This run uses the ASAP7 PDK with modified .lib files. The gates' delay, capacitance and power values were changed, so the results differ from those of the original ASAP7. The other PDK files (.lef, .gds, wire RC) are unchanged.

<file path="config.mk">
export PLATFORM = asap7
export DESIGN_NAME = qpsk_stream_demapper_flat
export DESIGN_NICKNAME = d
export VERILOG_FILES = /design/src/rtl/qpsk_stream_demapper_if.sv /design/src/rtl/qpsk_stream_demapper.sv /design/src/flat_wrapper.sv
export SDC_FILE = /design/constraint.sdc
export NUM_CORES = 1
export LEC_CHECK = 0
export ABC_CLOCK_PERIOD_IN_PS = 303
export BUFFER_PORTS_ARGS = -buffer_cell BUFx2_ASAP7_75t_R
export CORE_UTILIZATION = 45
export CORNER = WC
export CTS_CLUSTER_SIZE = 24
export DETAILED_ROUTE_END_ITERATION = 10
export PLACE_DENSITY = 0.71
export SYNTH_ARGS = -nofsm -noshare
export SYNTH_HDL_FRONTEND = slang
export SYNTH_SLANG_ARGS = --single-unit
export WC_NLDM_LIB_FILES = /design/modified/asap7sc7p5t_AO_RVT_SS_nldm_211120.lib /design/modified/asap7sc7p5t_INVBUF_RVT_SS_nldm_220122.lib /design/modified/asap7sc7p5t_OA_RVT_SS_nldm_211120.lib /design/modified/asap7sc7p5t_SIMPLE_RVT_SS_nldm_211120.lib /design/modified/asap7sc7p5t_SEQ_RVT_SS_nldm_220123.lib
</file>
<file path="constraint.sdc">
# times in ps, capacitances in fF
create_clock -name clk -period 303 [get_ports clk]
set_input_delay 30.3 -clock clk [delete_from_list [all_inputs] [get_ports clk]]
set_output_delay 30.3 -clock clk [all_outputs]
set_load 1 [all_outputs]
</file>
<file path="src/rtl/qpsk_stream_demapper_if.sv">
// Symbol-in / word-out stream bundle for qpsk_stream_demapper.
// The master side is the symbol source plus word sink; the demapper sits on the slave side.
interface qpsk_stream_demapper_if #(
   parameter int SYM_W     = 16,
   parameter int DATA_BITS = 7
);
   logic signed [SYM_W-1:0] in_re;
   logic signed [SYM_W-1:0] in_im;
   logic                    in_sop;
   logic                    in_valid;
   logic                    in_ready;
   logic [DATA_BITS-1:0]    out_data;
   logic                    out_valid;
   logic                    out_ready;
   logic                    out_erase;

   modport master (
      output in_re, in_im, in_sop, in_valid, out_ready,
      input  in_ready, out_data, out_valid, out_erase
   );

   modport slave (
      input  in_re, in_im, in_sop, in_valid, out_ready,
      output in_ready, out_data, out_valid, out_erase
   );
endinterface

</file>
<file path="src/rtl/qpsk_stream_demapper.sv">
// Streaming QPSK hard-decision demapper: packs 2 sign bits per symbol, MSB first, into DATA_BITS words.
// Optional macro QPSK_ERASURE_EN adds a per-word low-magnitude erasure flag on out_erase.
module qpsk_stream_demapper #(
   parameter int SYM_W     = 16,
   parameter int DATA_BITS = 7,
   parameter int ERASE_THR = 256
) (
   input  logic                  clk,
   input  logic                  rst_n,
   qpsk_stream_demapper_if.slave bus,
   output logic [7:0]            drop_cnt
);

   localparam int SYMS   = (DATA_BITS + 1) / 2;
   localparam int WORD_W = 2 * SYMS;
   localparam int IDX_W  = (SYMS > 1) ? $clog2(SYMS) : 1;
   localparam logic [IDX_W-1:0] LAST_IDX = IDX_W'(SYMS - 1);

   typedef enum logic {COLLECT = 1'b0, FULL = 1'b1} state_t;

   state_t            state_reg;
   state_t            state_next;
   logic [IDX_W-1:0]  sym_idx_reg;
   logic [IDX_W-1:0]  sym_idx_next;
   logic [IDX_W-1:0]  eff_idx;
   logic [WORD_W-1:0] shift_reg;
   logic [WORD_W-1:0] shift_next;
   logic [DATA_BITS-1:0] out_data_reg;
   logic [7:0]        drop_cnt_reg;
   logic              out_valid;
   logic              in_ready;
   logic              accept;
   logic              realign;
   logic              word_done;
   logic [1:0]        sym_bits;

   // Input stalls only while a finished word waits for the sink.
   assign in_ready  = !(out_valid && !bus.out_ready);
   assign accept    = bus.in_valid && in_ready;
   assign realign   = accept && bus.in_sop && (sym_idx_reg != '0);
   assign eff_idx   = bus.in_sop ? '0 : sym_idx_reg;
   assign word_done = accept && (eff_idx == LAST_IDX);
   assign sym_bits  = {bus.in_im[SYM_W-1], bus.in_re[SYM_W-1]};

   // Each symbol slot owns one bit pair; a resync clears the stale partial word.
   for (genvar gi = 0; gi < SYMS; gi++) begin : g_slot
      localparam int HI = WORD_W - 1 - 2 * gi;
      assign shift_next[HI -: 2] = (accept && (eff_idx == IDX_W'(gi))) ? sym_bits :
                                   (accept && bus.in_sop)               ? 2'b00    :
                                                                          shift_reg[HI -: 2];
   end

   always_comb begin
      sym_idx_next = sym_idx_reg;
      if (accept) begin
         if (word_done) begin
            sym_idx_next = '0;
         end else begin
            sym_idx_next = eff_idx + 1'b1;
         end
      end
   end

   always_ff @(posedge clk) begin
      if (!rst_n) begin
         state_reg <= COLLECT;
      end else begin
         state_reg <= state_next;
      end
   end

   always_comb begin
      state_next = state_reg;
      case (state_reg)
         COLLECT: begin
            if (word_done) begin
               state_next = FULL;
            end
         end
         FULL: begin
            if (word_done) begin
               state_next = FULL;
            end else if (bus.out_ready) begin
               state_next = COLLECT;
            end
         end
         default: state_next = COLLECT;
      endcase
   end

   always_comb begin
      out_valid = 1'b0;
      if (state_reg == FULL) begin
         out_valid = 1'b1;
      end
   end

   always_ff @(posedge clk) begin
      if (!rst_n) begin
         sym_idx_reg  <= '0;
         shift_reg    <= '0;
         out_data_reg <= '0;
         drop_cnt_reg <= '0;
      end else begin
         sym_idx_reg <= sym_idx_next;
         shift_reg   <= shift_next;
         if (word_done) begin
            out_data_reg <= shift_next[WORD_W-1 -: DATA_BITS];
         end
         if (realign && (drop_cnt_reg != 8'hFF)) begin
            drop_cnt_reg <= drop_cnt_reg + 8'd1;
         end
      end
   end

   assign bus.in_ready  = in_ready;
   assign bus.out_valid = out_valid;
   assign bus.out_data  = out_data_reg;
   assign drop_cnt      = drop_cnt_reg;

`ifdef QPSK_ERASURE_EN
   localparam bit ODD_BITS = (DATA_BITS % 2) != 0;
   localparam logic [SYM_W:0] THR = (SYM_W + 1)'(ERASE_THR);

   logic signed [SYM_W:0] re_ext;
   logic signed [SYM_W:0] im_ext;
   logic [SYM_W:0]        re_mag;
   logic [SYM_W:0]        im_mag;
   logic                  last_odd;
   logic                  sym_low;
   logic                  erase_acc_reg;
   logic                  erase_acc_next;
   logic                  out_erase_reg;

   // One extra bit keeps the most-negative sample's magnitude representable.
   assign re_ext   = {bus.in_re[SYM_W-1], bus.in_re};
   assign im_ext   = {bus.in_im[SYM_W-1], bus.in_im};
   assign re_mag   = re_ext[SYM_W] ? $unsigned(-re_ext) : $unsigned(re_ext);
   assign im_mag   = im_ext[SYM_W] ? $unsigned(-im_ext) : $unsigned(im_ext);
   assign last_odd = ODD_BITS && (eff_idx == LAST_IDX);
   assign sym_low  = (im_mag < THR) || ((re_mag < THR) && !last_odd);

   always_comb begin
      erase_acc_next = erase_acc_reg;
      if (accept) begin
         erase_acc_next = ((eff_idx == '0) ? 1'b0 : erase_acc_reg) | sym_low;
      end
   end

   always_ff @(posedge clk) begin
      if (!rst_n) begin
         erase_acc_reg <= 1'b0;
         out_erase_reg <= 1'b0;
      end else begin
         erase_acc_reg <= erase_acc_next;
         if (word_done) begin
            out_erase_reg <= erase_acc_next;
         end
      end
   end

   assign bus.out_erase = out_erase_reg;
`else
   logic unused_cfg;
   assign unused_cfg    = ^{bus.in_re[SYM_W-2:0], bus.in_im[SYM_W-2:0], ERASE_THR};
   assign bus.out_erase = 1'b0;
`endif

endmodule

</file>
<file path="src/flat_wrapper.sv">
// flat-port wrapper written by rule: the top's interface ports become plain ports
module qpsk_stream_demapper_flat 
#(
   parameter int SYM_W     = 16,
   parameter int DATA_BITS = 7,
   parameter int ERASE_THR = 256
)
  (clk, rst_n, drop_cnt, bus_in_re, bus_in_im, bus_in_sop, bus_in_valid, bus_out_ready, bus_in_ready, bus_out_data, bus_out_valid, bus_out_erase);
  qpsk_stream_demapper_if #(.SYM_W(SYM_W), .DATA_BITS(DATA_BITS)) bus_i ();
  input  logic clk;
  input  logic rst_n;
  output logic [7:0] drop_cnt;
  input wire logic [$bits(bus_i.in_re)-1:0] bus_in_re;
  input wire logic [$bits(bus_i.in_im)-1:0] bus_in_im;
  input wire logic [$bits(bus_i.in_sop)-1:0] bus_in_sop;
  input wire logic [$bits(bus_i.in_valid)-1:0] bus_in_valid;
  input wire logic [$bits(bus_i.out_ready)-1:0] bus_out_ready;
  output wire logic [$bits(bus_i.in_ready)-1:0] bus_in_ready;
  output wire logic [$bits(bus_i.out_data)-1:0] bus_out_data;
  output wire logic [$bits(bus_i.out_valid)-1:0] bus_out_valid;
  output wire logic [$bits(bus_i.out_erase)-1:0] bus_out_erase;
  assign bus_i.in_re = bus_in_re;
  assign bus_i.in_im = bus_in_im;
  assign bus_i.in_sop = bus_in_sop;
  assign bus_i.in_valid = bus_in_valid;
  assign bus_i.out_ready = bus_out_ready;
  assign bus_in_ready = bus_i.in_ready;
  assign bus_out_data = bus_i.out_data;
  assign bus_out_valid = bus_i.out_valid;
  assign bus_out_erase = bus_i.out_erase;
  qpsk_stream_demapper #(.SYM_W(SYM_W), .DATA_BITS(DATA_BITS), .ERASE_THR(ERASE_THR)) u_core (.clk(clk), .rst_n(rst_n), .bus(bus_i), .drop_cnt(drop_cnt));
endmodule
</file>
<file path="asap7_excerpts/config.mk">
# From asap7/config.mk (excerpt)
# A value set with ?= is a default, which the design's own settings replace.
export DONT_USE_CELLS          = *x1p*_ASAP7* *xp*_ASAP7*
export DONT_USE_CELLS          += SDF* ICG*
export PLACE_DENSITY ?= 0.60
export MIN_ROUTING_LAYER       ?= M2
export MIN_CLK_ROUTING_LAYER   ?= M4
export MAX_ROUTING_LAYER       ?= M7
</file>
<file path="asap7_excerpts/tech.lef">
# From asap7/lef/asap7_tech_1x_201209.lef (excerpt)
LAYER M1
  TYPE ROUTING ;
  DIRECTION VERTICAL ;
  PITCH 0.036 ;
  WIDTH 0.018 ;
END M1
LAYER M2
  TYPE ROUTING ;
  DIRECTION HORIZONTAL ;
  WIDTH 0.018 ;
  PITCH 0.045 0.036 ;
END M2
LAYER M3
  TYPE ROUTING ;
  DIRECTION VERTICAL ;
  PITCH 0.036 ;
  WIDTH 0.018 ;
END M3
LAYER M4
  TYPE ROUTING ;
  DIRECTION HORIZONTAL ;
  PITCH 0.048 ;
  WIDTH 0.024 ;
END M4
LAYER M5
  TYPE ROUTING ;
  DIRECTION VERTICAL ;
  PITCH 0.048 ;
  WIDTH 0.024 ;
END M5
LAYER M6
  TYPE ROUTING ;
  DIRECTION HORIZONTAL ;
  PITCH 0.064 ;
  WIDTH 0.032 ;
END M6
LAYER M7
  TYPE ROUTING ;
  DIRECTION VERTICAL ;
  PITCH 0.064 ;
  WIDTH 0.032 ;
  TYPE ROUTING ;
  DIRECTION VERTICAL ;
END M7
# From asap7/lef/asap7sc7p5t_28_R_1x_220121a.lef (excerpt)
SITE asap7sc7p5t
  CLASS CORE ;
  SIZE 0.054 BY 0.270 ;
END asap7sc7p5t
</file>
<file path="asap7_excerpts/setRC.tcl">
# From asap7/setRC.tcl (excerpt)
# Resistance in kohm and capacitance in fF, per um of wire. Final timing uses extracted values instead.
set_layer_rc -layer M2 -resistance 4.62311E-02 -capacitance 1.84542E-01
set_layer_rc -layer M3 -resistance 3.63251E-02 -capacitance 1.53955E-01
set_layer_rc -layer M4 -resistance 2.03083E-02 -capacitance 1.89434E-01
set_layer_rc -layer M5 -resistance 1.93005E-02 -capacitance 1.71593E-01
set_layer_rc -layer M6 -resistance 1.18619E-02 -capacitance 1.76146E-01
set_layer_rc -layer M7 -resistance 1.25311E-02 -capacitance 1.47030E-01
set_wire_rc -signal -resistance 3.23151E-02 -capacitance 1.73323E-01
set_wire_rc -clock -resistance 5.13971E-02 -capacitance 1.44549E-01
</file>
<file path="asap7_excerpts/modified/cells.lib">
/* modified .lib (not the original values) */
/* An excerpt, not the whole library; the values are the modified ones that the flow read. Cells:
   for some kinds of gate, the type with the most total area after synthesis (run 1). Some cells of
   the worst setup path after layout (run 1) are included. Delay tables are given for some arcs of
   that path, cut to the rows and columns near its slews and loads. Further tables are examples,
   with their first few index points only. All files have the units and conditions of the first.
   Other cells, attributes and tables are omitted. */
/* /design/modified/asap7sc7p5t_AO_RVT_SS_nldm_211120.lib (modified) */
library (asap7sc7p5t_AO_RVT_SS_nldm_211120) {
  delay_model : table_lookup;
  capacitive_load_unit (1,ff);
  leakage_power_unit : "1pW";
  time_unit : "1ps";
  voltage_unit : "1V";
  input_threshold_pct_fall : 50;
  input_threshold_pct_rise : 50;
  nom_voltage : 0.63;
  output_threshold_pct_fall : 50;
  output_threshold_pct_rise : 50;
  slew_lower_threshold_pct_fall : 10;
  slew_lower_threshold_pct_rise : 10;
  slew_upper_threshold_pct_fall : 90;
  slew_upper_threshold_pct_rise : 90;
  lu_table_template (delay_template_7x7_x1) {
    variable_1 : input_net_transition;
    variable_2 : total_output_net_capacitance;
  }
  cell (AO21x1_ASAP7_75t_R) {
    area : 0.08748;
    leakage_power () {
      value : 973.298;
    }
    pin (Y) {
      direction : output;
      function : "(A1 * A2) + (B)";
      timing () {
        related_pin : "A1";
        timing_sense : positive_unate;
        timing_type : combinational;
        cell_rise (delay_template_7x7_x1) {
          index_1 ("5, 10, 20");
          index_2 ("0.72, 1.44");
          values ( \
            "17.9072, 21.7177", \
            "18.8236, 22.6364", \
            "20.5959, 24.3838" \
          );
        }
      }
    }
    pin (A1) {
      direction : input;
      capacitance : 0.45791;
    }
    pin (A2) {
      direction : input;
      capacitance : 0.470144;
    }
    pin (B) {
      direction : input;
      capacitance : 0.470935;
    }
  }
}
/* /design/modified/asap7sc7p5t_INVBUF_RVT_SS_nldm_220122.lib (modified) */
library (asap7sc7p5t_INVBUF_RVT_SS_nldm_211120) {
  lu_table_template (delay_template_7x7_x1) {
    variable_1 : input_net_transition;
    variable_2 : total_output_net_capacitance;
  }
  power_lut_template (power_template_7x7_x1) {
    variable_1 : input_transition_time;
    variable_2 : total_output_net_capacitance;
  }
  cell (BUFx2_ASAP7_75t_R) {
    area : 0.0729;
    leakage_power () {
      value : 1716.17;
    }
    pin (Y) {
      direction : output;
      function : "A";
      timing () {
        related_pin : "A";
        timing_sense : positive_unate;
        timing_type : combinational;
        cell_rise (delay_template_7x7_x1) {
          index_1 ("10, 20");
          index_2 ("1.44, 2.88");
          values ( \
            "25.7781, 30.9931", \
            "29.2991, 34.467" \
          );
        }
      }
    }
    pin (A) {
      direction : input;
      capacitance : 0.57741;
    }
  }
  cell (BUFx3_ASAP7_75t_R) {
    area : 0.08748;
    pin (Y) {
      direction : output;
      function : "A";
      timing () {
        related_pin : "A";
        timing_sense : positive_unate;
        timing_type : combinational;
        cell_fall (delay_template_7x7_x1) {
          index_1 ("40, 80, 160");
          index_2 ("1.44, 2.88");
          values ( \
            "36.2984, 39.5952", \
            "46.6812, 50.2942", \
            "60.2984, 64.2124" \
          );
        }
      }
    }
    pin (A) {
      direction : input;
      capacitance : 0.669986;
    }
  }
  cell (INVx1_ASAP7_75t_R) {
    area : 0.04374;
    leakage_power () {
      value : 445.51;
    }
    pin (Y) {
      direction : output;
      function : "!A";
      timing () {
        related_pin : "A";
        timing_sense : negative_unate;
        timing_type : combinational;
        cell_rise (delay_template_7x7_x1) {
          index_1 ("10, 20");
          index_2 ("0.72, 1.44, 2.88");
          values ( \
            "7.95974, 11.1691, 17.4699", \
            "10.3428, 13.6196, 19.9346" \
          );
        }
      }
      internal_power () {
        related_pin : "A";
        rise_power (power_template_7x7_x1) {
          index_1 ("5, 10, 20");
          index_2 ("0.72, 1.44, 2.88");
          values ( \
            "0.0699912, 0.0710717, 0.0718398", \
            "0.0679904, 0.0695305, 0.0704359", \
            "0.0656979, 0.0667627, 0.0678973" \
          );
        }
      }
    }
    pin (A) {
      direction : input;
      capacitance : 0.625067;
    }
  }
}
/* /design/modified/asap7sc7p5t_OA_RVT_SS_nldm_211120.lib (modified) */
library (asap7sc7p5t_OA_RVT_SS_nldm_211120) {
  lu_table_template (delay_template_7x7_x1) {
    variable_1 : input_net_transition;
    variable_2 : total_output_net_capacitance;
  }
  power_lut_template (power_template_7x7_x1) {
    variable_1 : input_transition_time;
    variable_2 : total_output_net_capacitance;
  }
  cell (OA21x2_ASAP7_75t_R) {
    area : 0.10206;
    leakage_power () {
      value : 2296.03;
    }
    pin (Y) {
      direction : output;
      function : "(A1 * B) + (A2 * B)";
      timing () {
        related_pin : "A1";
        timing_sense : positive_unate;
        timing_type : combinational;
        cell_rise (delay_template_7x7_x1) {
          index_1 ("5, 10, 20");
          index_2 ("1.44, 2.88");
          values ( \
            "19.0243, 22.6797", \
            "19.9889, 23.6493", \
            "22.1638, 25.8068" \
          );
        }
      }
      internal_power () {
        related_pin : "B";
        when : "(!A1 * A2)";
        rise_power (power_template_7x7_x1) {
          index_1 ("5, 10, 20");
          index_2 ("1.44, 2.88, 5.76");
          values ( \
            "0.14729, 0.15376, 0.159788", \
            "0.145229, 0.151471, 0.157604", \
            "0.141748, 0.147401, 0.153525" \
          );
        }
      }
    }
    pin (A1) {
      direction : input;
      capacitance : 0.436054;
    }
    pin (A2) {
      direction : input;
      capacitance : 0.461485;
    }
    pin (B) {
      direction : input;
      capacitance : 0.451867;
    }
  }
}
/* /design/modified/asap7sc7p5t_SIMPLE_RVT_SS_nldm_211120.lib (modified) */
library (asap7sc7p5t_SIMPLE_RVT_SS_nldm_211120) {
  lu_table_template (delay_template_7x7_x1) {
    variable_1 : input_net_transition;
    variable_2 : total_output_net_capacitance;
  }
  cell (AND2x2_ASAP7_75t_R) {
    area : 0.08748;
    leakage_power () {
      value : 1874.52;
    }
    pin (Y) {
      direction : output;
      function : "(A * B)";
      timing () {
        related_pin : "A";
        timing_sense : positive_unate;
        timing_type : combinational;
        cell_rise (delay_template_7x7_x1) {
          index_1 ("5, 10");
          index_2 ("1.44, 2.88, 5.76");
          values ( \
            "20.3988, 24.4889, 31.693", \
            "21.4267, 25.5149, 32.7239" \
          );
        }
      }
    }
    pin (A) {
      direction : input;
      capacitance : 0.429596;
    }
    pin (B) {
      direction : input;
      capacitance : 0.470772;
    }
  }
  cell (NAND2x1_ASAP7_75t_R) {
    area : 0.08748;
    leakage_power () {
      value : 428.358;
    }
    pin (Y) {
      direction : output;
      function : "(!A) + (!B)";
      timing () {
        related_pin : "A";
        timing_sense : negative_unate;
        timing_type : combinational;
        cell_rise (delay_template_7x7_x1) {
          index_1 ("5, 10, 20");
          index_2 ("0.72, 1.44, 2.88");
          values ( \
            "12.9827, 17.0994, 25.1592", \
            "14.4088, 18.5608, 26.6541", \
            "17.4771, 21.6039, 29.6974" \
          );
        }
      }
    }
    pin (A) {
      direction : input;
      capacitance : 0.850907;
    }
    pin (B) {
      direction : input;
      capacitance : 0.850488;
    }
  }
  cell (NOR2x1_ASAP7_75t_R) {
    area : 0.08748;
    leakage_power () {
      value : 689.79;
    }
    pin (Y) {
      direction : output;
      function : "(!A * !B)";
      timing () {
        related_pin : "A";
        timing_sense : negative_unate;
        timing_type : combinational;
        cell_rise (delay_template_7x7_x1) {
          index_1 ("5, 10");
          index_2 ("0.72, 1.44, 2.88");
          values ( \
            "8.78516, 11.7147, 17.5099", \
            "9.81338, 12.7647, 18.5837" \
          );
        }
      }
    }
    pin (A) {
      direction : input;
      capacitance : 0.846185;
    }
    pin (B) {
      direction : input;
      capacitance : 0.860089;
    }
  }
  cell (OR5x1_ASAP7_75t_R) {
    area : 0.11664;
    leakage_power () {
      value : 462.668;
    }
    pin (Y) {
      direction : output;
      function : "(A) + (B) + (C) + (D) + (E)";
      timing () {
        related_pin : "A";
        timing_sense : positive_unate;
        timing_type : combinational;
        cell_rise (delay_template_7x7_x1) {
          index_1 ("5, 10");
          index_2 ("0.72, 1.44");
          values ( \
            "20.8945, 25.3756", \
            "22.4762, 26.9614" \
          );
        }
      }
    }
    pin (A) {
      direction : input;
      capacitance : 0.425091;
    }
    pin (B) {
      direction : input;
      capacitance : 0.38257;
    }
    pin (C) {
      direction : input;
      capacitance : 0.381211;
    }
    pin (D) {
      direction : input;
      capacitance : 0.382337;
    }
    pin (E) {
      direction : input;
      capacitance : 0.41507;
    }
  }
  cell (TIELOx1_ASAP7_75t_R) {
    area : 0.04374;
    leakage_power () {
      value : 0.858034;
    }
    pin (L) {
      direction : output;
      function : "0";
    }
  }
  cell (XNOR2x1_ASAP7_75t_R) {
    area : 0.17496;
    leakage_power () {
      value : 2492.72;
    }
    pin (Y) {
      direction : output;
      function : "(A * B) + (!A * !B)";
      timing () {
        related_pin : "A";
        timing_sense : positive_unate;
        timing_type : combinational;
        when : "B";
        cell_rise (delay_template_7x7_x1) {
          index_1 ("5, 10");
          index_2 ("0.72, 1.44, 2.88");
          values ( \
            "25.7741, 28.8797, 33.97", \
            "27.0843, 30.1178, 35.3945" \
          );
        }
      }
    }
    pin (A) {
      direction : input;
      capacitance : 1.56027;
    }
    pin (B) {
      direction : input;
      capacitance : 1.57015;
    }
  }
}
/* /design/modified/asap7sc7p5t_SEQ_RVT_SS_nldm_220123.lib (modified) */
library (asap7sc7p5t_SEQ_RVT_SS_nldm_220123) {
  lu_table_template (delay_template_7x7) {
    variable_1 : input_net_transition;
    variable_2 : total_output_net_capacitance;
  }
  power_lut_template (passive_power_template_7x1) {
    variable_1 : input_transition_time;
  }
  cell (DFFHQNx1_ASAP7_75t_R) {
    area : 0.2916;
    leakage_power () {
      value : 1511.16;
    }
    pin (QN) {
      direction : output;
      function : "IQN";
      timing () {
        related_pin : "CLK";
        timing_sense : non_unate;
        timing_type : rising_edge;
        cell_fall (delay_template_7x7) {
          index_1 ("40, 80");
          index_2 ("0.72, 1.44, 2.88");
          values ( \
            "78.7704, 86.8213, 99.5133", \
            "89.0905, 97.1329, 109.82" \
          );
        }
      }
    }
    pin (CLK) {
      direction : input;
      capacitance : 0.580629;
      internal_power () {
        when : "(!D * !QN)";
        fall_power (passive_power_template_7x1) {
          index_1 ("5, 10");
          values ( \
            "0.487406, 0.485135" \
          );
        }
      }
    }
    pin (D) {
      direction : input;
      capacitance : 0.682144;
    }
    ff (IQN,IQNN) {
      clocked_on : "CLK";
      next_state : "!D";
    }
  }
}
</file>
Results with the modified .lib:
; Word level (Yosys, flattened, before mapping)
; Cells that the tools add are included.
[classes]
n_addsub = 2
n_mul = 0
div = 0
magnitude_cmp = 0
eq_ne = 4
n_shift = 0
muxes = 15
n_bitwise = 1
n_reduce_logical = 13
[ops]
columns = cell, n
row1 = $mux 2, 10
row2 = $logic_and 1x1->1, 9
row3 = $add 8x1->8 const B, 1
row4 = $ne 8x8->1 const B, 1
row5 = $eq 2x2->1 const B, 2
row6 = $mux 1, 4
row7 = $add 2x1->2 const B, 1
row8 = $eq 2x1->1 const B, 1
row9 = $logic_not 1->1, 2
row10 = $logic_not 2->1, 1
row11 = $pmux 1 s2, 1
row12 = $reduce_bool 2->1, 1
row13 = $not 1->1, 1
[totals]
ff_bits = 25
latchBits = 0
ramBits = 0
rom_bits = 0
word_cells = 40
n_memories = 0

; Longest topological paths before layout
; Gate-level depths: netlist (run 1).
[depth]
word_depth = 7
mapped_depth = 6

; Worst setup path after synthesis (run 1)
; Ideal clock, no wire load.
[synth_timing]
path_type = reg-to-reg
from = reg u_core.drop_cnt_reg[0], in the netlist u_core.drop_cnt[0]
to = reg u_core.drop_cnt_reg[3], in the netlist u_core.drop_cnt[3]
setup_time_ps = 27.3
arrival_ps = 264.0
required_time_ps = 275.7
slack_ps = 11.7
path_stages_with_launch = 6
path_buffers = 1
path_cell_list = DFFHQNx1 -> OR4x1 -> OA211x2 -> BUFx12f -> NAND2x2 -> AND3x2
[synth_via]
elab_chain_cells = 2
elab_cells_between_ends = 3
classes_between = 1 x add/sub / 1 x eq/ne / 1 x reduce/logical
[synth_lines]
columns = element, line
row1 = start: declaration, qpsk_stream_demapper.sv:29  ; logic [7:0] drop_cnt_reg;
row2 = start signal: assignment, qpsk_stream_demapper.sv:111  ; drop_cnt_reg <= drop_cnt_reg + 8'd1;
row3 = branches (longest 2 deep; another with $add 8x1->8), --
; Parallel ways; which one is timed is not known.
; A chain may end at the register's enable or synchronous reset.

; Final worst setup path (run 1)
[layout_timing]
from = reg u_core.drop_cnt_reg[0], in the netlist u_core.drop_cnt[0]
to = out drop_cnt[0]
[layout_lines]
columns = element, line
row1 = end: declaration, flat_wrapper.sv:12  ; output logic [7:0] drop_cnt;
; No word-level cell between the ends.

; The excerpt's cells in the synthesized netlist (run 1)
[synth_cells_by_type]
columns = cell, n, total_area_um2
row1 = DFFHQNx1, 24, 6.998
row2 = OA21x2, 14, 1.429
row3 = INVx1, 28, 1.225
row4 = BUFx2, 10, 0.729
row5 = OR5x1, 6, 0.700
row6 = AO21x1, 7, 0.612
row7 = AND2x2, 6, 0.525
row8 = NAND2x1, 5, 0.437
row9 = NOR2x1, 4, 0.350
row10 = BUFx3, 2, 0.175
row11 = XNOR2x1, 1, 0.175
row12 = TIELOx1, 1, 0.044
row13 = types not in the excerpt (15), 38, 4.666
row14 = total, 146, 18.065

; Slew, load and delay along the final worst setup path (run 1)
; With extracted wires. A load is pins plus wire; the timer also models wire resistance, so a delay can differ from the table's value at that load.
[layout_path_start]
path_type = reg-to-output
launch_clk_at_ps = 76.9
[layout_path_arcs]
columns = cell, pins, edges, wire_delay_in_ps, input_slew_ps, load_fF, arc_delay_ps, t_out_ps
row1 = DFFHQNx1, CLK -> QN, rise -> fall, 0.0, 74.5, 2.53, 105.2, 182.2
row2 = BUFx3, A -> Y, fall -> fall, 0.2, 50.5, 1.41, 39.0, 221.3
row3 = INVx1, A -> Y, fall -> rise, 0.1, 13.3, 1.17, 10.8, 232.2
row4 = BUFx2, A -> Y, rise -> rise, 0.1, 14.6, 1.15, 26.3, 258.6
[layout_capture]
arrival_ps = 258.7
required_time_ps = 272.7
slack_ps = 14.0

Results with the modified .lib:
==> flow_summary.ini, run 1 <==
[die]
num_io_pins = 55
die_w_um = 8.335
die_area_um2 = 69.47
initial_core_util_pct = 46.44
rows = 23
core_um2 = 38.90
fp.dieH_um = 8.335

[cells_and_area]
n_antenna_cell = 0
largest_register_ffs = 8
drive_gt1_share_pct = 46.15
syn2layout_area_growth_pct = 13.88
final_util_pct = 52.89
final_net_count = 207

[placement]
gp_congestion = 0.4819
port_buffers = 23
dpl.hpwl_um = 220

[cts]
cts.path.max_buffers = 2
worstSkewPairLatency_ps = 78
htree_levels = 1
cts-root-buf = BUFx2
clk_pin_slew_ps = 76
cts_made_buffers = 3
cts_tree = built
cts_sinks = 24

[sta]
skew_ps = 8.108
post-route-period-util_pct = 95.37
setup_viol = 0
hold_viol_final = 0
tightest_slew_ps = 107.5
rsz0062_at_grt = false
slew_viol_final = 0
tns_ps = 0
max_slew_margin_pct = 66.41
max_clock_freq_ghz = 3.460
timing.final.crit_period_ps = 289.0

[logic_synthesis]
synth.area.top_cells = DFFHQNx1 39%, OA21x2 7.9%, OA211x2 7.7%
yosysTopAreaCell = DFFHQNx1
postSynthCellCount = 146
yosys_warnings = 1
synthDistinctLibCells = 27
avgSynthCellArea_um2 = 0.1237
ys_seq_elements = 24
synth-seq-area-share_pct = 38.74
synth_area_um2 = 18.07
netlist.area_leader.share_pct = 38.74
syn_nets = 183

[global_route]
grt-busiest-layer = M2
m3_usage_pct = 11.39
use_m4_pct = 1.633
grt_max_degree = 25
m2_usage_pct = 12.00
grt_pass1_wl_um = 509
grt_pass1_vias = 1225
grt_usage_pct = 5.630
grt_overflow = 0

[critical_path]
crit_chain = BUFx3 > INVx1 > BUFx2
cp_max_fo = 3
max_stage_delay_ps = 105
path_buf_inv = 3
worst_setup_path_end_kind = primary output
critPathRequiredTime_ps = 273
start_kind = flip-flop
critPathKind = flip-flop to primary output
critPathTopFamily = flip-flops
slowest_stage = DFFHQNx1
cp.arrival_ps = 259

[pwr]
clkPwrFrac_pct = 28.0
p_leak_nw = 197.6
p_per_area_nw_per_um2 = 6591
p_int_mw = 0.09989
switching_share_pct = 26.18
peakVddDrop_mv = 2.408
p_comb_share_pct = 11.2
power_frac_seq_pct = 60.8
p_sw_mw = 0.03550

[flow_run]
maxCapViolations = 0

[detailed_routing]
vias = 1255
drc_errors = 0
firstDrtPassIters = 2
avgViaCountPerCell = 5.837
ant_nets = 0
drt_iter0_markers = 37
wire_per_inst_um = 1.409
wirelength_um = 303

[worst_hold_path]
hp-class = input pin to flip-flop

[outcome]
status = finished clean
## Yosys cell counts
cell       n
NOR2x1     4
BUFx6f     4
OAI21x1    1
AND4x1     5
AO21x2     1
NAND2x2    1
AND3x2     3
XNOR2x1    1
AND3x1     2
INVx1     28
AND2x4     1
AO21x1     7
OR5x1      6
NOR3x1     1
AND2x2     6
BUFx2     10
OR4x1      2
TIELOx1    1
NAND2x1    5
AOI21x1    1
OR3x1      1
OA211x2   12
OA21x2    14
DFFHQNx1  24
BUFx12f    1
AOI211x1   2
BUFx3      2
## kinds of logic after synthesis
| family | Yosys count | share of synthesized area (%) |
|---|---|---|
| other cells | 1 | 0.2421 |
| flops | 24 | 38.74 |
| xor+xnor | 1 | 0.9685 |
| compound gates | 38 | 22.84 |
| buf+inv | 45 | 16.46 |
| simple gates | 37 | 20.74 |
## final timing paths
| path | end | cells past startpoint | from | slack, ps |
|---|---|---|---|---|
| max | drop_cnt[0] | 3 | u_core.drop_cnt[0]$_SDFFE_PN0P_ | 14 |
| max reg2reg | u_core.drop_cnt[3]$_SDFFE_PN0P_ | 4 | u_core.drop_cnt[2]$_SDFFE_PN0P_ | 28 |
| min | u_core.shift_reg[7]$_SDFF_PN0_ | 3 | bus_in_im[15] | 3 |
| min reg2reg | u_core.drop_cnt[5]$_SDFFE_PN0P_ | 1 | u_core.drop_cnt[5]$_SDFFE_PN0P_ | 82 |
## per-layer routing
| layer | routed length, um | vias to the layer above |
|---|---|---|
| M6 | 0 | 0 |
| M7 | 0 | - |
| M5 | 11 | 0 |
| M2 | 118 | 663 |
| M1 | - | 526 |
| M4 | 20 | 15 |
| M3 | 151 | 51 |
## through the flow
step	cells	hold WS [ps]	area (um2)	power (mW)	worst slack, ps
after floorplan	146	42.84	18.06	0.09811	11.74
after global placement	202	71.30	19.62	0.09887	36.68
after CTS	213	0.5017	20.41	0.1357	0.03952
final	215	3.126	20.57	0.1356	14.02
after global routing	215	1.255	20.57	0.1391	2.121
after detailed placement	202	73.11	19.62	0.09900	34.60
## power by group through the flow
stage	clock [mW]	sequential (mW)	combinational, mW
floorplan	0	0.0856	0.0125
global placement	0	0.0857	0.0131
detailed placement	0	0.0857	0.0133
CTS	0.0386	0.0825	0.0146
global route	0.0404	0.0827	0.0160
finish	0.0380	0.0825	0.0151
## layout by cell type (no fill, tap or decap)
| cell | instances |
|---|---|
| OAI21x1 | 1 |
| AOI211x1 | 2 |
| OR3x1 | 1 |
| AND3x1 | 2 |
| INVx2 | 1 |
| AO21x1 | 7 |
| AND3x2 | 3 |
| NOR3x1 | 1 |
| OR4x1 | 2 |
| BUFx2 | 38 |
| AO21x2 | 1 |
| OR5x1 | 6 |
| BUFx3 | 1 |
| OA21x2 | 14 |
| XNOR2x1 | 1 |
| AOI21x1 | 1 |
| NOR2x1 | 4 |
| NAND2x2 | 1 |
| NAND2x1 | 5 |
| AND4x1 | 5 |
| INVx1 | 28 |
| DFFHQNx1 | 24 |
| TIELOx1 | 1 |
| OA211x2 | 12 |
| AND2x2 | 6 |
| AND2x4 | 1 |
## cell type report
type | instances | area, um2
Clock buffer | 3 | 0.2187
Clock inverter | 1 | 0.05832
Fill cell | 217 | 18.33
Inverter | 28 | 1.225
Multi-Input combinational cell | 76 | 8.048
Sequential cell | 24 | 6.998
Tap cell | 46 | 1.341
Tie cell | 1 | 0.04374
Timing Repair Buffer | 36 | 2.639
## worst min-delay path, cell delays in order
cell	delay [ps]
BUFx2	23
BUFx2	31
OA211x2	31
## what timing repair did
item / 4_1_cts / 5_1_grt
hold buffers: 7 / 1
endpoints found under the setup margin: 0 / 1
gates resized for setup: 0 / 1
endpoints found under the hold margin: 13 / 1
setup buffers: 0 / 1
No activity file was read; power rests on OpenSTA's default activity.
==> inputs of run 2 (changes only) <==
- CELL_PAD_IN_SITES_DETAIL_PLACEMENT: default -> 1
- CELL_PAD_IN_SITES_GLOBAL_PLACEMENT: default -> 2
- CORE_UTILIZATION: 45 -> 29
- PLACE_DENSITY: 0.71 -> 0.75
Results with the modified .lib:
==> run 2 against run 1 <==
Clock skew up 0.17 ps. Die area up 41%. Clock-buffer cell count unchanged. Critical path type is now flip-flop to flip-flop. Critical path depth up 2. Register-to-register slack worse by 15 ps. Clock power up 1%.
==> flow_summary.ini, run 2 (synthesized netlist as in run 1, its figures left out) <==
[outcome]
status = finished clean

[sta]
hold_viol_final = 0
timing.final.crit_period_ps = 290.2
tightest_slew_ps = 111.1
setup_viol = 0
tns_ps = 0
skew_ps = 8.275
post-route-period-util_pct = 95.76
rsz0062_at_grt = false
slew_viol_final = 0
max_clock_freq_ghz = 3.446
max_slew_margin_pct = 65.27

[cts]
cts_made_buffers = 3
clk_pin_slew_ps = 77
cts-root-buf = BUFx2
cts_sinks = 24
cts.path.max_buffers = 2
htree_levels = 1
worstSkewPairLatency_ps = 78
cts_tree = built

[detailed_routing]
vias = 1274
avgViaCountPerCell = 5.662
wire_per_inst_um = 1.467
wirelength_um = 330
firstDrtPassIters = 3
drc_errors = 0
ant_nets = 0
drt_iter0_markers = 42

[critical_path]
r2r.worst_path.cells = 5
critPathRequiredTime_ps = 364
start_kind = flip-flop
cp.arrival_ps = 351
rrSetupSlack_ps = 13
max_stage_delay_ps = 95
critPathTopFamily = flip-flops
r2r_start = u_core.drop_cnt[0]$_SDFFE_PN0P_
cp_max_fo = 7
crit_chain = BUFx3 > OR4x1 > OA211x2 > NAND2x2 > AO21x2
slowest_stage = DFFHQNx1
path_buf_inv = 1
worst_setup_path_end_kind = flip-flop
critPathKind = flip-flop to flip-flop
reg2reg_to = u_core.drop_cnt[4]$_SDFFE_PN0P_

[die]
die_w_um = 9.892
core_um2 = 59.19
initial_core_util_pct = 30.52
fp.dieH_um = 9.892
rows = 28
num_io_pins = 55
die_area_um2 = 97.85

[global_route]
grt_pass1_vias = 1288
grt_usage_pct = 4.323
grt_pass1_wl_um = 566
use_m4_pct = 1.447
grt_max_degree = 25
m2_usage_pct = 9.287
grt-busiest-layer = M2
m3_usage_pct = 8.891
grt_overflow = 0

[pwr]
p_comb_share_pct = 11.2
p_int_mw = 0.09990
switching_share_pct = 26.48
peakVddDrop_mv = 2.006
power_frac_seq_pct = 60.5
p_sw_mw = 0.03606
clkPwrFrac_pct = 28.3
p_leak_nw = 197.6
p_per_area_nw_per_um2 = 6526

[cells_and_area]
syn2layout_area_growth_pct = 15.49
largest_register_ffs = 8
layout_commonest_cell = BUFx2
nFillCells = 372
drive_gt1_share_pct = 46.15
final_cell_mix = 38 x BUFx2, 28 x INVx1, 24 x DFFHQNx1, 14 x OA21x2, 12 x OA211x2
n_antenna_cell = 0
final_net_count = 207
postLayoutCellArea_um2 = 20.86

[worst_hold_path]
holdPathEnd = u_core.shift_reg[7]$_SDFF_PN0_
hp-start = bus_in_im[15]
hp-class = input pin to flip-flop
holdPathStages = 3

[placement]
dpl_cell_area_um2 = 19.92
gp_congestion = 0.5152
port_buffers = 23
dpl.hpwl_um = 254.1

[flow_run]
maxCapViolations = 0
## run 2: cell counts in the layout (fill, tap and decap cells not counted)
Identical to the previous run, type by type.
## run 2: worst register-to-register path: stages, from the launching register on
cell and delay (ps):
DFFHQNx1 95, BUFx3 36, OR4x1 50, OA211x2 46, NAND2x2 22, AO21x2 23
## run 2: power groups by stage
stage	logic [mW]	clock network (mW)	registers, mW
after global routing	0.0162	0.0404	0.0826
after detailed placement	0.0134	0	0.0858
final	0.0152	0.0385	0.0824
after CTS	0.0154	0.0389	0.0825
after global placement	0.0133	0	0.0858
after floorplan	0.0125	0	0.0856
## run 2: timing repair
action,in CTS,in global routing
setup buffers,1,0
hold endpoints to repair,13,0
resized for setup,0,0
hold buffers,8,0
setup endpoints to repair,1,0
## run 2: worst max-delay path by stage
| stage | slack, ps | cells after the start | startpoint | to |
|---|---|---|---|---|
| after CTS | 12 | 5 | u_core.drop_cnt[0]$_SDFFE_PN0P_ | u_core.drop_cnt[4]$_SDFFE_PN0P_ |
| after detailed placement | 35 | 4 | u_core.drop_cnt[2]$_SDFFE_PN0P_ | u_core.drop_cnt[3]$_SDFFE_PN0P_ |
| after global placement | 37 | 4 | u_core.drop_cnt[2]$_SDFFE_PN0P_ | u_core.drop_cnt[3]$_SDFFE_PN0P_ |
| after global routing | 4 | 5 | u_core.drop_cnt[0]$_SDFFE_PN0P_ | u_core.drop_cnt[4]$_SDFFE_PN0P_ |
| after floorplan | 12 | 5 | u_core.drop_cnt[0]$_SDFFE_PN0P_ | u_core.drop_cnt[3]$_SDFFE_PN0P_ |
| final | 13 | 5 | u_core.drop_cnt[0]$_SDFFE_PN0P_ | u_core.drop_cnt[4]$_SDFFE_PN0P_ |
## run 2: routing by layer
metal	wire length [um]	vias to the layer above	part of all wire, %
M7	0	-	0
M6	0	0	0
M5	11	0	3.3
M4	18	15	5.5
M3	162	46	49
M2	138	688	42
M1	-	525	-
## run 2: stage by stage
stage | util (%) | hold slack [ps] | instances | power [mW] | setup WS [ps]
final | 35.25 | 2.232 | 225 | 0.1362 | 12.84
after global placement | 33.65 | 72.46 | 212 | 0.09912 | 36.84
after detailed placement | 33.65 | 72.82 | 212 | 0.09918 | 35.41
after CTS | 35.25 | 1.814 | 225 | 0.1367 | 12.21
after global routing | 35.25 | 0.1842 | 225 | 0.1393 | 3.681
after floorplan | - | 42.84 | 146 | 0.09811 | 11.74
## run 2: cell type report
class / instances / area [um2] / share of cell area, %
multi-input cells: 76 / 8.048 / 38.57
repair buffers: 36 / 2.639 / 12.65
clock buffers: 3 / 0.2187 / 1.048
inverters: 28 / 1.225 / 5.870
clock inverters: 1 / 0.05832 / 0.2795
tie cells: 1 / 0.04374 / 0.2096
well taps: 56 / 1.633 / 7.827
flip-flops and latches: 24 / 6.998 / 33.54
==> inputs of run 3 (changes only) <==
- PLACE_DENSITY: 0.75 -> default
- PLACE_DENSITY_LB_ADDON: default -> 0.1
Results with the modified .lib:
==> run 3 against run 2 <==
Die area is the same. Sequential power is essentially flat. Power shrank 1.3%. Routed wire length grew 4.2%. Critical path depth shrank 2. Worst hold slack gained 5.3 ps. Sequential cell count is the same. Critical path type is now flip-flop to primary output. Critical endpoint is now drop_cnt[0]. Largest power group unchanged.
==> flow_summary.ini, run 3 (synthesized netlist as in run 1, its figures left out) <==
[detailed_routing]
ant_nets = 0
wl_m4_um = 23
drc_errors = 0
avgViaCountPerCell = 5.520
drt_iter0_markers = 27
vias = 1253
firstDrtPassIters = 2
wire_per_inst_um = 1.515
wirelength_um = 344
wl_m3_um = 151
wl_m2_um = 155

[global_route]
grt_usage_pct = 4.523
grt-busiest-layer = M2
m2_usage_pct = 10.37
m3_usage_pct = 8.445
grt_pass1_vias = 1255
grt_max_degree = 25
use_m4_pct = 1.654
grt_pass1_wl_um = 566
grt_overflow = 0

[cts]
htree_levels = 1
cts_sinks = 24
cts_resized = 0
clk_pin_slew_ps = 76
worstSkewPairLatency_ps = 78
cts_tree = built
cts-root-buf = BUFx2
cts_made_buffers = 3
cts.path.max_buffers = 2

[sta]
hold_viol_final = 0
slew_viol_final = 0
hold_ws_ps = 7.516
timing.final.crit_period_ps = 292.0
fin_ws_ps = 11.03
setup_viol = 0
post-route-period-util_pct = 96.36
tns_ps = 0
max_clock_freq_ghz = 3.425
max_slew_margin_pct = 64.19
skew_ps = 10.48
tightest_slew_ps = 114.6

[pwr]
clkPwrFrac_pct = 27.2
p_int_mw = 0.09940
p_comb_share_pct = 11.5
switching_share_pct = 25.86
power_frac_seq_pct = 61.3
total_power_mw = 0.1343
p_leak_nw = 200.8
p_sw_mw = 0.03475
peakVddDrop_mv = 1.633
p_per_area_nw_per_um2 = 6394

[cells_and_area]
drive_gt1_share_pct = 46.78
nFillCells = 378
largest_register_ffs = 8
final_net_count = 210
final_cell_mix = 42 x BUFx2, 28 x INVx1, 24 x DFFHQNx1, 14 x OA21x2, 12 x OA211x2
final_cells = 227
n_antenna_cell = 0
syn2layout_area_growth_pct = 16.30
layout_commonest_cell = BUFx2

[die]
initial_core_util_pct = 30.52
rows = 28
fp.dieH_um = 9.892
die_w_um = 9.892
core_um2 = 59.19
die_area_um2 = 97.85
num_io_pins = 55

[critical_path]
critPathRequiredTime_ps = 273
cp_max_fo = 3
start_kind = flip-flop
worst_setup_path_end_kind = primary output
critPathKind = flip-flop to primary output
cp.arrival_ps = 262

[placement]
port_buffers = 23
gp_congestion = 0.5282
dpl.hpwl_um = 255.8
place_inst = 213
dp_slack_ps = 32.72

[outcome]
status = finished clean

[flow_run]
maxCapViolations = 0

[worst_hold_path]
hp-class = input pin to flip-flop
[run 3: cell types whose count changed in the layout (fill, tap and decap cells not counted), sizes merged]
cell,previous run,this run
BUF,39,42
INV,29,28
[run 3: path summary, 6_finish.rpt]
| check | to | depth (start not counted) | slack [ps] | start |
|---|---|---|---|---|
| min reg2reg | u_core.drop_cnt[6]$_SDFFE_PN0P_ | 1 | 83 | u_core.drop_cnt[7]$_SDFFE_PN0P_ |
| max | drop_cnt[0] | 3 | 11 | u_core.drop_cnt[0]$_SDFFE_PN0P_ |
| max reg2reg | u_core.drop_cnt[3]$_SDFFE_PN0P_ | 4 | 26 | u_core.state_reg$_SDFF_PN0_ |
| min | u_core.shift_reg[3]$_SDFF_PN0_ | 4 | 8 | bus_in_sop |
[run 3: cell type report]
cell class	instances	area [um2]	share of cell area (%)
Multi-Input combinational cell	76	8.048	38.31
Sequential cell	24	6.998	33.31
Timing Repair Buffer	39	2.843	13.53
Tap cell	56	1.633	7.772
Inverter	28	1.225	5.829
Clock buffer	3	0.2187	1.041
Tie cell	1	0.04374	0.2082
[run 3: repair_timing]
item / CTS / global route
setup endpoints to repair: 0 / 1
endpoints found under the hold margin: 9 / 1
hold buffers: 9 / 1
setup buffers: 0 / 1
[run 3: power groups by stage]
| stage | registers (mW) | logic (mW) | clock network [mW] |
|---|---|---|---|
| finish | 0.0824 | 0.0154 | 0.0365 |
| global route | 0.0826 | 0.0164 | 0.0396 |
| CTS | 0.0825 | 0.0151 | 0.0375 |
| detailed placement | 0.0858 | 0.0136 | 0 |
| global placement | 0.0857 | 0.0135 | 0 |
| floorplan | 0.0856 | 0.0125 | 0 |
[run 3: worst max-delay path, cell delays in order (launching register included)]
cell and delay, ps:
DFFHQNx1 99, BUFx2 46, INVx1 14, BUFx2 27
[run 3: through the flow]
step / util, % / area [um2]
floorplan: - / 18.06
global placement: 33.77 / 19.99
detailed placement: 33.77 / 19.99
CTS: 35.25 / 20.86
global route: 35.49 / 21.01
finish: 35.49 / 21.01
[run 3: per-layer routing]
layer / part of all wire, % / vias to the layer above
M7: 0 / -
M6: 0 / 0
M5: 3.8 / 0
M4: 6.7 / 14
M3: 44 / 37
M2: 45 / 672
M1: - / 530
